`src/rtl/fetch_decode.sv`:
```
// fetch_decode: single-outstanding instruction fetch with capture register and one-hot type decode.
// Revision: 1.0
`default_nettype none

module fetch_decode #(
    parameter int              XLEN     = 32,
    parameter logic [XLEN-1:0] RESET_PC = '0
) (
    input  logic            clk,
    input  logic            rst_n,
    output logic            imem_req,
    output logic [XLEN-1:0] imem_addr,
    input  logic            imem_ready,
    input  logic [XLEN-1:0] imem_rdata,
    input  logic            stall,
    input  logic            redirect_valid,
    input  logic [XLEN-1:0] redirect_target,
    output logic            instr_valid,
    output logic [XLEN-1:0] instr,
    output logic [XLEN-1:0] pc,
    output logic [6:0]      opcode,
    output logic [5:0]      instruction_type
);

    typedef enum logic [0:0] {
        FETCH = 1'b0,
        VALID = 1'b1
    } state_t;

    state_t          state;
    state_t          state_next;
    logic [XLEN-1:0] fetch_pc;
    logic [XLEN-1:0] fetch_pc_next;
    logic            capture;
    logic            req_state;

    always_ff @(posedge clk or posedge rst_n) begin
        if (rst_n) begin
            state    <= FETCH;
            fetch_pc <= RESET_PC;
        end else begin
            state    <= state_next;
            fetch_pc <= fetch_pc_next;
        end
    end

    always_comb begin
        state_next    = state;
        fetch_pc_next = fetch_pc;
        capture       = 1'b0;
        req_state     = 1'b0;
        case (state)
            FETCH: begin
                req_state = 1'b1;
                if (imem_ready) begin
                    capture       = 1'b1;
                    state_next    = VALID;
                    fetch_pc_next = fetch_pc + XLEN'(4);
                end
            end
            VALID: begin
                if (!stall) begin
                    state_next = FETCH;
                end
            end
            default: state_next = FETCH;
        endcase
        // Redirect overrides everything, including a response arriving this cycle.
        if (redirect_valid) begin
            state_next    = FETCH;
            capture       = 1'b0;
            fetch_pc_next = {redirect_target[XLEN-1:2], 2'b00};
        end
    end

    // Request is gated by reset so it drops the instant reset asserts.
    assign imem_req    = req_state & ~rst_n;
    assign imem_addr   = fetch_pc;
    assign instr_valid = (state == VALID);

    always_ff @(posedge clk or posedge rst_n) begin
        if (rst_n) begin
            instr <= '0;
            pc    <= '0;
        end else if (capture) begin
            instr <= imem_rdata;
            pc    <= fetch_pc;
        end
    end

    assign opcode = instr[6:0];

    always_comb begin
        instruction_type = 6'b000000;
        if (instr_valid) begin
            case (instr[6:0])
                7'b0110011:                                  instruction_type = 6'b000001;
                7'b0010011, 7'b0000011, 7'b1100111, 7'b1110011: instruction_type = 6'b000010;
                7'b0100011:                                  instruction_type = 6'b000100;
                7'b1100011:                                  instruction_type = 6'b001000;
                7'b0110111, 7'b0010111:                      instruction_type = 6'b010000;
                7'b1101111:                                  instruction_type = 6'b100000;
                default:                                     instruction_type = 6'b000000;
            endcase
        end
    end

endmodule

`default_nettype wire

```
`config.mk`:
```
export PLATFORM = ihp-sg13g2
export DESIGN_NAME = fetch_decode
export DESIGN_NICKNAME = d
export VERILOG_FILES = /design/src/rtl/fetch_decode.sv
export SDC_FILE = /design/constraint.sdc
export NUM_CORES = 1
export LEC_CHECK = 0
export BUFFER_PORTS_ARGS = -buffer_cell sg13g2_buf_4
export CAP_MARGIN = 20
export CORE_ASPECT_RATIO = 1.4
export CORE_MARGIN = 20
export CORE_UTILIZATION = 48
export DETAILED_ROUTE_END_ITERATION = 10
export PLACE_DENSITY = 0.79
export SLEW_MARGIN = 20
export SYNTH_ARGS = -nofsm -noshare
export SYNTH_HDL_FRONTEND = slang
export SYNTH_SLANG_ARGS = --single-unit
```
`constraint.sdc`:
```
create_clock -name clk -period 2.1 [get_ports clk]
set_clock_uncertainty 0.1 [all_clocks]
set_input_delay 0 -clock clk [delete_from_list [all_inputs] [get_ports clk]]
set_output_delay 0 -clock clk [all_outputs]
set_load 0.005 [all_outputs]
```
==> results.json, run 1 <==
{
  "dieArea_um2": 27500,
  "worstReg2RegStart": "imem_addr[5]",
  "worst-slew-pin-transition_ps": 414,
  "final.setup.tns_ps": 0,
  "setup_viol": 0,
  "maxCapViolations": 0,
  "synth.distinct_cells": 23,
  "start_util_pct": 49.7,
  "hold_end": "imem_addr[8]",
  "io_pins": 180,
  "drv_fanout": 1,
  "overflow": 0,
  "route.detailed.wl_per_inst_um": 33.8,
  "gp_congestion": 0.597,
  "required_ps": 2170,
  "vias": 3757,
  "stdcell_count": 635,
  "violations": "max-fanout violations",
  "r2r_end": "imem_addr[16]",
  "die_w_um": 146,
  "areaGrowthSynthToFinish_pct": 62.2,
  "multi_input_area_um2": 2720,
  "syn_area_um2": 7540,
  "start_kind": "register",
  "antenna_cells": 0,
  "fmax_ghz": 0.531,
  "clkTransAtPathRegs_ps": 30,
  "placed_cells": 533,
  "numCtsBuffers": 17,
  "rrSetupSlack_ps": 220,
  "arrival_ps": 1960,
  "syn_inst": 349,
  "ant_nets": 0,
  "hold_viol_final": 0,
  "max_slew_margin_pct": 83.5,
  "die_h_um": 188,
  "clk_latency_ps": 290,
  "root_buffer": "buf_8",
  "fillers": 484,
  "grt_util_all_layers_pct": 10.6,
  "ys_top_cells_by_count": "dfrbpq_1, mux2_1, nand2_1",
  "rsz0062_at_grt": "false",
  "seq_area_um2": 4560,
  "power_mw": 5.50,
  "final_core_util_pct": 80.6,
  "drt_wl_total_um": 21400,
  "row_count": 38,
  "grt_max_degree": 17,
  "dpl.hpwl_um": 14200,
  "ys_top_cells_by_area": "dfrbpq_1, mux2_1, xor2_1, nand2_1, o21ai_1",
  "post-route-drc-count": 0,
  "ys_warn_count": 1,
  "drive_above_1_share_pct": 32.3,
  "drv_slew": 0,
  "coreArea_um2": 15200,
  "grt_pass1_wl_um": 31800,
  "cts_max_path_buffers": 2,
  "holdCritPathClass": "in2reg",
  "htree_levels": 4,
  "cts.sinks": 93,
  "path_max_fanout": 8,
  "post-route-period-util_pct": 89.7,
  "finalNetCount": 703,
  "setup.worst_path.end_class": "register",
  "drtIter0Drc": 207,
  "r2r_cells": 8,
  "ys_ff_latch": 93,
  "status": "finished with violations",
  "synth_seq_area_share_pct": 60.4,
  "io_buffer_count": 173,
  "taps": 0,
  "power.density_nw_per_um2": 450,
  "grt_pass1_vias": 3885,
  "cts_resized": 0,
  "synth.largest_area_cell": "dfrbpq_1",
  "hold_depth": 5,
  "syn_avg_cell_area_um2": 21.6,
  "fin_crit_ps": 1880,
  "dr.pass1.iters": 4,
  "wl_metal2_um": 11700,
  "cts_tree": "done",
  "synthFlopType": "dfrbpq_1",
  "drt-vias-per-instance": 5.92,
  "top_layer": "Metal5",
  "worstHoldStart": "imem_ready",
  "synth_most_common_cell": "dfrbpq_1",
  "ir_drop_uv": 6180,
  "synth_top_cell_area_share_pct": 60.4,
  "leakage_nw": 332,
  "route.metal4.wl_um": 683,
  "path_class": "reg2reg",
  "antenna_found_initial": 0,
  "wl_metal3_um": 8990
}
[metrics by stage]
stage          hold WS [ps]  setup slack (ps)  area [um^2]
2_1_floorplan         -74.9               187         7560
3_3_place_gp           63.1               420        10200
3_5_place_dp           69.0               361        10200
4_1_cts               0.578              22.7        12200
5_1_grt                22.6              76.3        12200
6_report               11.8               216        12200
[report_power, final]
part	switching (mW)	internal [mW]
clock	0.541	1.14
combinational	0.300	0.607
sequential	0.169	2.74
total	1.01	4.49
[cell type report]
type,count,area share [%]
Timing Repair Buffer,293,33.7
Sequential cell,93,37.3
Clock inverter,3,0.134
Multi-Input combinational cell,220,22.3
Tie cell,4,0.237
Inverter,5,0.223
Clock buffer,17,6.13
[metal layers]
metal / up-vias / track usage (%)
Metal4: 3 / 0.332
Metal1: 1848 / -
Metal5: - / 0
Metal3: 86 / 15.1
Metal2: 1820 / 28.8
[state kept, by name, summed over array words and instances (netlist names)]
register	count
imem_addr	30
instr	32
instr_valid	1
pc	30
[kinds of logic after synthesis]
logic type,synth area share [%]
AOI/OAI and AO/OA,3.99
xor gates and xnor gates,5.78
buffers and inverters,3.37
DFF,60.4
muxes,14.9
other,0.0963
and+or+nand+nor,11.4
[timing repair]
action | in CTS | in global routing
hold buffers | 74 | 0
endpoints found under the setup margin | 0 | 3
setup buffers | 0 | 8
hold endpoints to repair | 67 | 0
[critical path: stages, from the launching register on]
cell	delay [ps]
dfrbpq_1	270
nand3b_1	160
nor4_2	150
buf_2	150
buf_2	130
nand4_1	140
xor2_1	130
o21ai_1	110
dlygate4sd3_1	390
[placed cells by master (no fill, tap or decap), drive strengths merged]
cell,instances
buf,236
dfrbpq,93
dlygate4sd3,74
mux2,62
nand2,40
o21ai,31
xor2,22
nand3,15
nand4,10
xnor2,8
inv,8
nor2,7
and3,4
and4,4
and2,4
nor3,4
tielo,4
nor2b,3
nor4,2
nand3b,1
nand2b,1
a22oi,1
a21oi,1
[worst max path at each step]
stage,startpoint,to,depth (start not counted)
final,imem_addr[5],imem_addr[16],8
after CTS,imem_addr[2],imem_addr[16],7
after global routing,imem_addr[2],imem_addr[16],9
after detailed placement,imem_addr[2],imem_addr[22],6
after global placement,imem_addr[2],imem_addr[24],6
after floorplan,rst_n,imem_addr[10],1
Power figures use the tool's default switching activity.
==> run 2, diff against run 1 <==
--- a/config.mk
+++ b/config.mk
@@ -5,14 +5,17 @@
 export SDC_FILE = /design/constraint.sdc
 export NUM_CORES = 1
 export LEC_CHECK = 0
+export ABC_AREA = 1
 export BUFFER_PORTS_ARGS = -buffer_cell sg13g2_buf_4
 export CAP_MARGIN = 20
 export CORE_ASPECT_RATIO = 1.4
 export CORE_MARGIN = 20
 export CORE_UTILIZATION = 48
+export CTS_CLUSTER_DIAMETER = 200
 export DETAILED_ROUTE_END_ITERATION = 10
 export PLACE_DENSITY = 0.79
 export SLEW_MARGIN = 20
 export SYNTH_ARGS = -nofsm -noshare
 export SYNTH_HDL_FRONTEND = slang
 export SYNTH_SLANG_ARGS = --single-unit
+export TNS_END_PERCENT = 100
==> results.json, run 2 <==
{
  "status": "finished with violations",
  "violations": "max-fanout violations, negative setup slack",
  "path_class": "reg2reg",
  "arrival_ps": 2400,
  "path_max_fanout": 3,
  "io_buffer_count": 173,
  "dr.pass1.iters": 4,
  "htree_levels": 4,
  "setup_slack_ps": -223,
  "wl_metal2_um": 13300,
  "layout_commonest_cell": "buf_4",
  "wl_metal3_um": 9110,
  "placed_cells": 608,
  "rsz0062_at_grt": "true",
  "final_core_util_pct": 80.6,
  "taps": 0,
  "drt-vias-per-instance": 6.05,
  "cts.sinks": 93,
  "dieArea_um2": 27600,
  "holdCritPathClass": "in2reg",
  "io_pins": 180,
  "vias": 4274,
  "dp_slack_ps": -98.7,
  "synth_most_common_cell": "dfrbpq_1",
  "grt_util_all_layers_pct": 11.5,
  "synth.largest_area_cell": "dfrbpq_1",
  "worst-slew-pin-transition_ps": 391,
  "final.setup.tns_ps": -845,
  "drv_slew": 0,
  "max_slew_margin_pct": 84.4,
  "synth_seq_area_share_pct": 60.0,
  "critPathLaunch": "imem_addr[5]",
  "syn_avg_cell_area_um2": 18.9,
  "maxCapViolations": 0,
  "fin_crit_ps": 2320,
  "dpl.hpwl_um": 15700,
  "post-route-period-util_pct": 111,
  "start_util_pct": 49.8,
  "largest_register_ffs": 32,
  "ys_top_cells_by_count": "dfrbpq_1, nand2_1, mux2_1",
  "multi_input_area_um2": 2620,
  "grt_pass1_vias": 4383,
  "drtIter0Drc": 325,
  "ys_top_cells_by_area": "dfrbpq_1, mux2_1, nand2_1, a22oi_1, o21ai_1",
  "finalNetCount": 774,
  "synthFlopType": "dfrbpq_1",
  "syn_area_um2": 7600,
  "seq_area_um2": 4560,
  "drv_fanout": 1,
  "fillers": 506,
  "worstHoldStart": "imem_ready",
  "areaGrowthSynthToFinish_pct": 61.8,
  "antenna_found_initial": 0,
  "ant_nets": 0,
  "power_mw": 5.58,
  "route.detailed.wl_per_inst_um": 33.1,
  "synth.distinct_cells": 25,
  "leakage_nw": 331,
  "stdcell_count": 706,
  "die_w_um": 146,
  "grt_max_degree": 17,
  "route.metal4.wl_um": 967,
  "gp_congestion": 0.589,
  "row_count": 38,
  "cts_tree": "done",
  "root_buffer": "buf_8",
  "ys_warn_count": 1,
  "coreArea_um2": 15200,
  "cts_max_path_buffers": 2,
  "die_h_um": 189,
  "post-route-drc-count": 0,
  "worstReg2RegStart": "imem_addr[5]",
  "start_kind": "register",
  "synth_top_cell_area_share_pct": 60.0,
  "largest-register": "instr",
  "fmax_ghz": 0.431,
  "final_cell_mix": "buf_4, dfrbpq_1, buf_1",
  "power.density_nw_per_um2": 454,
  "hold_viol_final": 0,
  "numCtsBuffers": 17,
  "drt_wl_total_um": 23300,
  "clkTransAtPathRegs_ps": 30,
  "grt_pass1_wl_um": 34900,
  "clk_latency_ps": 300,
  "setup.worst_path.end_class": "register",
  "ys_ff_latch": 93,
  "ir_drop_uv": 6950,
  "syn_inst": 402,
  "drive_above_1_share_pct": 29.6,
  "antenna_cells": 0,
  "setup_viol": 6,
  "required_ps": 2180,
  "overflow": 0
}
==> run 2: worst max-delay path: stages, from the launching register on <==
cell and delay [ps]:
dfrbpq_1 190, inv_2 50, nor3_2 110, nand4_1 200, nor3_2 150, nand4_1 190, nor3_2 120, nand4_1 180
nor3_2 120, nand3_1 130, nor3_2 100, nand3_1 150, buf_1 110, nor3_2 110, nand2_1 90, nand2_1 50
nand3_1 60
==> run 2: kinds of logic (layout without fill, tap and decap cells) <==
group	Yosys count	after routing	synth area share (%)
AND/OR/NAND/NOR	120	120	13.6
flip-flops	93	93	60.0
AO/OA/AOI/OAI	74	74	9.45
buffers and inverters	65	366	5.61
multiplexers	38	38	9.10
XOR/XNOR	11	11	2.10
other	1	4	0.0956
==> run 2: through the flow <==
stage / hold slack [ps] / instance area, um^2
2_1_floorplan: -74.9 / 7620
3_3_place_gp: 68.5 / 10300
3_5_place_dp: 73.7 / 10300
4_1_cts: 1.69 / 12300
5_1_grt: 74.7 / 12300
6_report: 48.4 / 12300
==> run 2: final timing paths <==
kind / to / slack, ps / cells past startpoint
max: imem_addr[31] / -220 / 16
min: imem_addr[23] / 50 / 5
max reg2reg: imem_addr[31] / -220 / 16
min reg2reg: pc[2] / 200 / 2
max in group asynchronous: pc[28] / 890 / 6
min in group asynchronous: instr[3] / 360 / 3
==> run 2: layout make-up <==
type,instances,area share [%]
tie,4,0.236
clock inverter,3,0.133
timing repair buffer,311,33.5
sequential,93,37.1
clock buffer,17,6.10
multi-input combinational,243,21.3
inverter,35,1.62
==> run 2: layer usage <==
metal	share of wire, %	global-route usage (%)
Metal2	57	32.9
Metal3	39	15.3
Metal4	4.1	0.116
Metal5	0	0
==> run 2: power breakdown <==
part / switching (mW) / internal, mW / total (mW)
Sequential: 0.166 / 2.75 / 2.92
Clock: 0.541 / 1.14 / 1.69
Combinational: 0.379 / 0.595 / 0.973
Total: 1.09 / 4.49 / 5.58
==> run 2: repair_timing <==
item                                    in CTS  in global routing
setup buffers                               14                  5
cloned                                       0                  0
endpoints found under the setup margin       4                 13
hold buffers                                65                  1
pin swaps                                    0                  1
endpoints found under the hold margin       66                  1
gates resized for setup                      8                  1
==> run 3, diff against run 2 <==
--- a/config.mk
+++ b/config.mk
@@ -10,10 +10,10 @@
 export CAP_MARGIN = 20
 export CORE_ASPECT_RATIO = 1.4
 export CORE_MARGIN = 20
-export CORE_UTILIZATION = 48
+export CORE_UTILIZATION = 45
 export CTS_CLUSTER_DIAMETER = 200
 export DETAILED_ROUTE_END_ITERATION = 10
-export PLACE_DENSITY = 0.79
+export PLACE_DENSITY = 0.78
 export SLEW_MARGIN = 20
 export SYNTH_ARGS = -nofsm -noshare
 export SYNTH_HDL_FRONTEND = slang
==> constraint.sdc (replaced) <==
create_clock -name clk -period 1.9 [get_ports clk]
set_clock_uncertainty 0.1 [all_clocks]
set_input_delay 0 -clock clk [delete_from_list [all_inputs] [get_ports clk]]
set_output_delay 0 -clock clk [all_outputs]
set_load 0.005 [all_outputs]
==> results.json, run 3 (synthesis gave the netlist of run 2 again) <==
{
  "status": "finished with violations",
  "violations": "max-fanout violations, negative setup slack",
  "grt_use_metal4_pct": 0.464,
  "rsz0062_at_grt": "true",
  "grt_util_all_layers_pct": 10.4,
  "layout_commonest_cell": "buf_4",
  "drtIter0Drc": 197,
  "setup_slack_ps": -319,
  "route.detailed.wl_per_inst_um": 30.8,
  "path_max_fanout": 3,
  "gp_congestion": 0.528,
  "io_buffer_count": 173,
  "holdWs_ps": 7.35,
  "largest-register": "instr",
  "grt_pass1_vias": 4235,
  "die_h_um": 194,
  "numCtsBuffers": 17,
  "io_pins": 180,
  "worst-slew-pin-transition_ps": 416,
  "stdcell_count": 715,
  "start_util_pct": 47.1,
  "fin_crit_ps": 2220,
  "largest_register_ffs": 32,
  "vias": 4190,
  "maxCapViolations": 0,
  "use_metal2_pct": 29.6,
  "coreArea_um2": 16100,
  "drv_slew": 0,
  "clk_latency_ps": 300,
  "setup_viol": 8,
  "htree_levels": 4,
  "dp_slack_ps": -277,
  "drt-vias-per-instance": 5.86,
  "post-route-drc-count": 0,
  "finalNetCount": 783,
  "worstReg2RegStart": "imem_addr[3]",
  "leakage_nw": 378,
  "grt.busiest_layer": "Metal2",
  "fmax_ghz": 0.451,
  "dieArea_um2": 29000,
  "dr.pass1.iters": 4,
  "arrival_ps": 2290,
  "fillers": 577,
  "cts_max_path_buffers": 2,
  "root_buffer": "buf_8",
  "cts_tree": "done",
  "final.setup.tns_ps": -1510,
  "clkTransAtPathRegs_ps": 30,
  "worstHoldStart": "redirect_valid",
  "dpl.hpwl_um": 15600,
  "taps": 0,
  "ir_drop_uv": 16300,
  "grt_pass1_wl_um": 32500,
  "antenna_found_initial": 0,
  "setup.worst_path.end_class": "register",
  "post-route-period-util_pct": 117,
  "holdCritPathClass": "in2reg",
  "placed_cells": 615,
  "use_metal3_pct": 13.4,
  "required_ps": 1970,
  "antenna_cells": 0,
  "grt_max_degree": 17,
  "final_cell_area_um2": 12400,
  "max_slew_margin_pct": 83.4,
  "power.density_nw_per_um2": 496,
  "final_cell_mix": "buf_4, dfrbpq_1, dlygate4sd3_1",
  "cts.sinks": 93,
  "path_class": "reg2reg",
  "overflow": 0,
  "die_w_um": 150,
  "hold_viol_final": 0,
  "ant_nets": 0,
  "areaGrowthSynthToFinish_pct": 63.2,
  "drv_fanout": 1,
  "place_area_um2": 10400,
  "row_count": 39,
  "drt_wl_total_um": 22000,
  "start_kind": "register",
  "drive_above_1_share_pct": 29.8,
  "critPathLaunch": "imem_addr[3]"
}
## run 3: cell count changes in the layout (fill, tap and decap cells not counted)
cell and delta:
inv_2 +1, inv_4 -1, nor2_2 -1, dfrbpq_1 +1, nor2_1 +1, buf_1 -2
buf_2 +6, dfrbpq_2 -1, dlygate4sd3_1 +5
## run 3: cell type report
cell class | instances | area, um^2 | area share, %
inverters | 35 | 196 | 1.58
clock inverters | 3 | 16.3 | 0.132
tie cells | 4 | 29.0 | 0.234
multi-input cells | 243 | 2610 | 21.1
clock buffers | 17 | 749 | 6.04
flip-flops and latches | 93 | 4560 | 36.8
repair buffers | 320 | 4230 | 34.2
## run 3: timing repair
action / in CTS / in global routing
pin swaps: 1 / 0
hold buffers: 71 / 0
setup buffers: 7 / 2
gates resized for setup: 4 / 1
endpoints found under the hold margin: 67 / 0
setup endpoints to repair: 7 / 10
## run 3: final timing paths
kind,end,slack (ps),depth (start not counted)
hold / removal,imem_addr[3],7,4
min in group asynchronous,pc[30],300,3
max in group asynchronous,instr[29],760,6
setup / recovery,imem_addr[31],-320,16
hold reg to reg,pc[2],200,2
setup reg to reg,imem_addr[31],-320,16
## run 3: critical path, cell delays in order (launching register included)
cell	delay (ps)
dfrbpq_2	190
nand2_2	60
nor3_2	90
nand4_1	160
nor3_2	130
nand4_1	180
nor3_2	110
nand4_1	170
nor3_2	110
nand3_1	130
nor3_2	100
nand3_1	150
buf_1	110
nor3_2	110
nand2_1	80
nand2_1	40
nand3_1	60
## run 3: where the power goes
part           internal [mW]  switching [mW]
sequential              3.04           0.172
clock                   1.26           0.589
combinational          0.671           0.407
total                   4.98            1.17
## run 3: stage by stage
| stage | utilization (%) | total power [mW] |
|---|---|---|
| floorplan | - | 3.51 |
| global placement | 64.4 | 4.15 |
| detailed placement | 64.4 | 4.18 |
| CTS | 76.7 | 6.14 |
| global route | 76.8 | 6.34 |
| finish | 76.8 | 6.15 |
## run 3: metal layers
metal   share of wire, %  wire length [um]
Metal2                57             12500
Metal5             0.086                19
Metal4               4.5               996
Metal3                39              8490
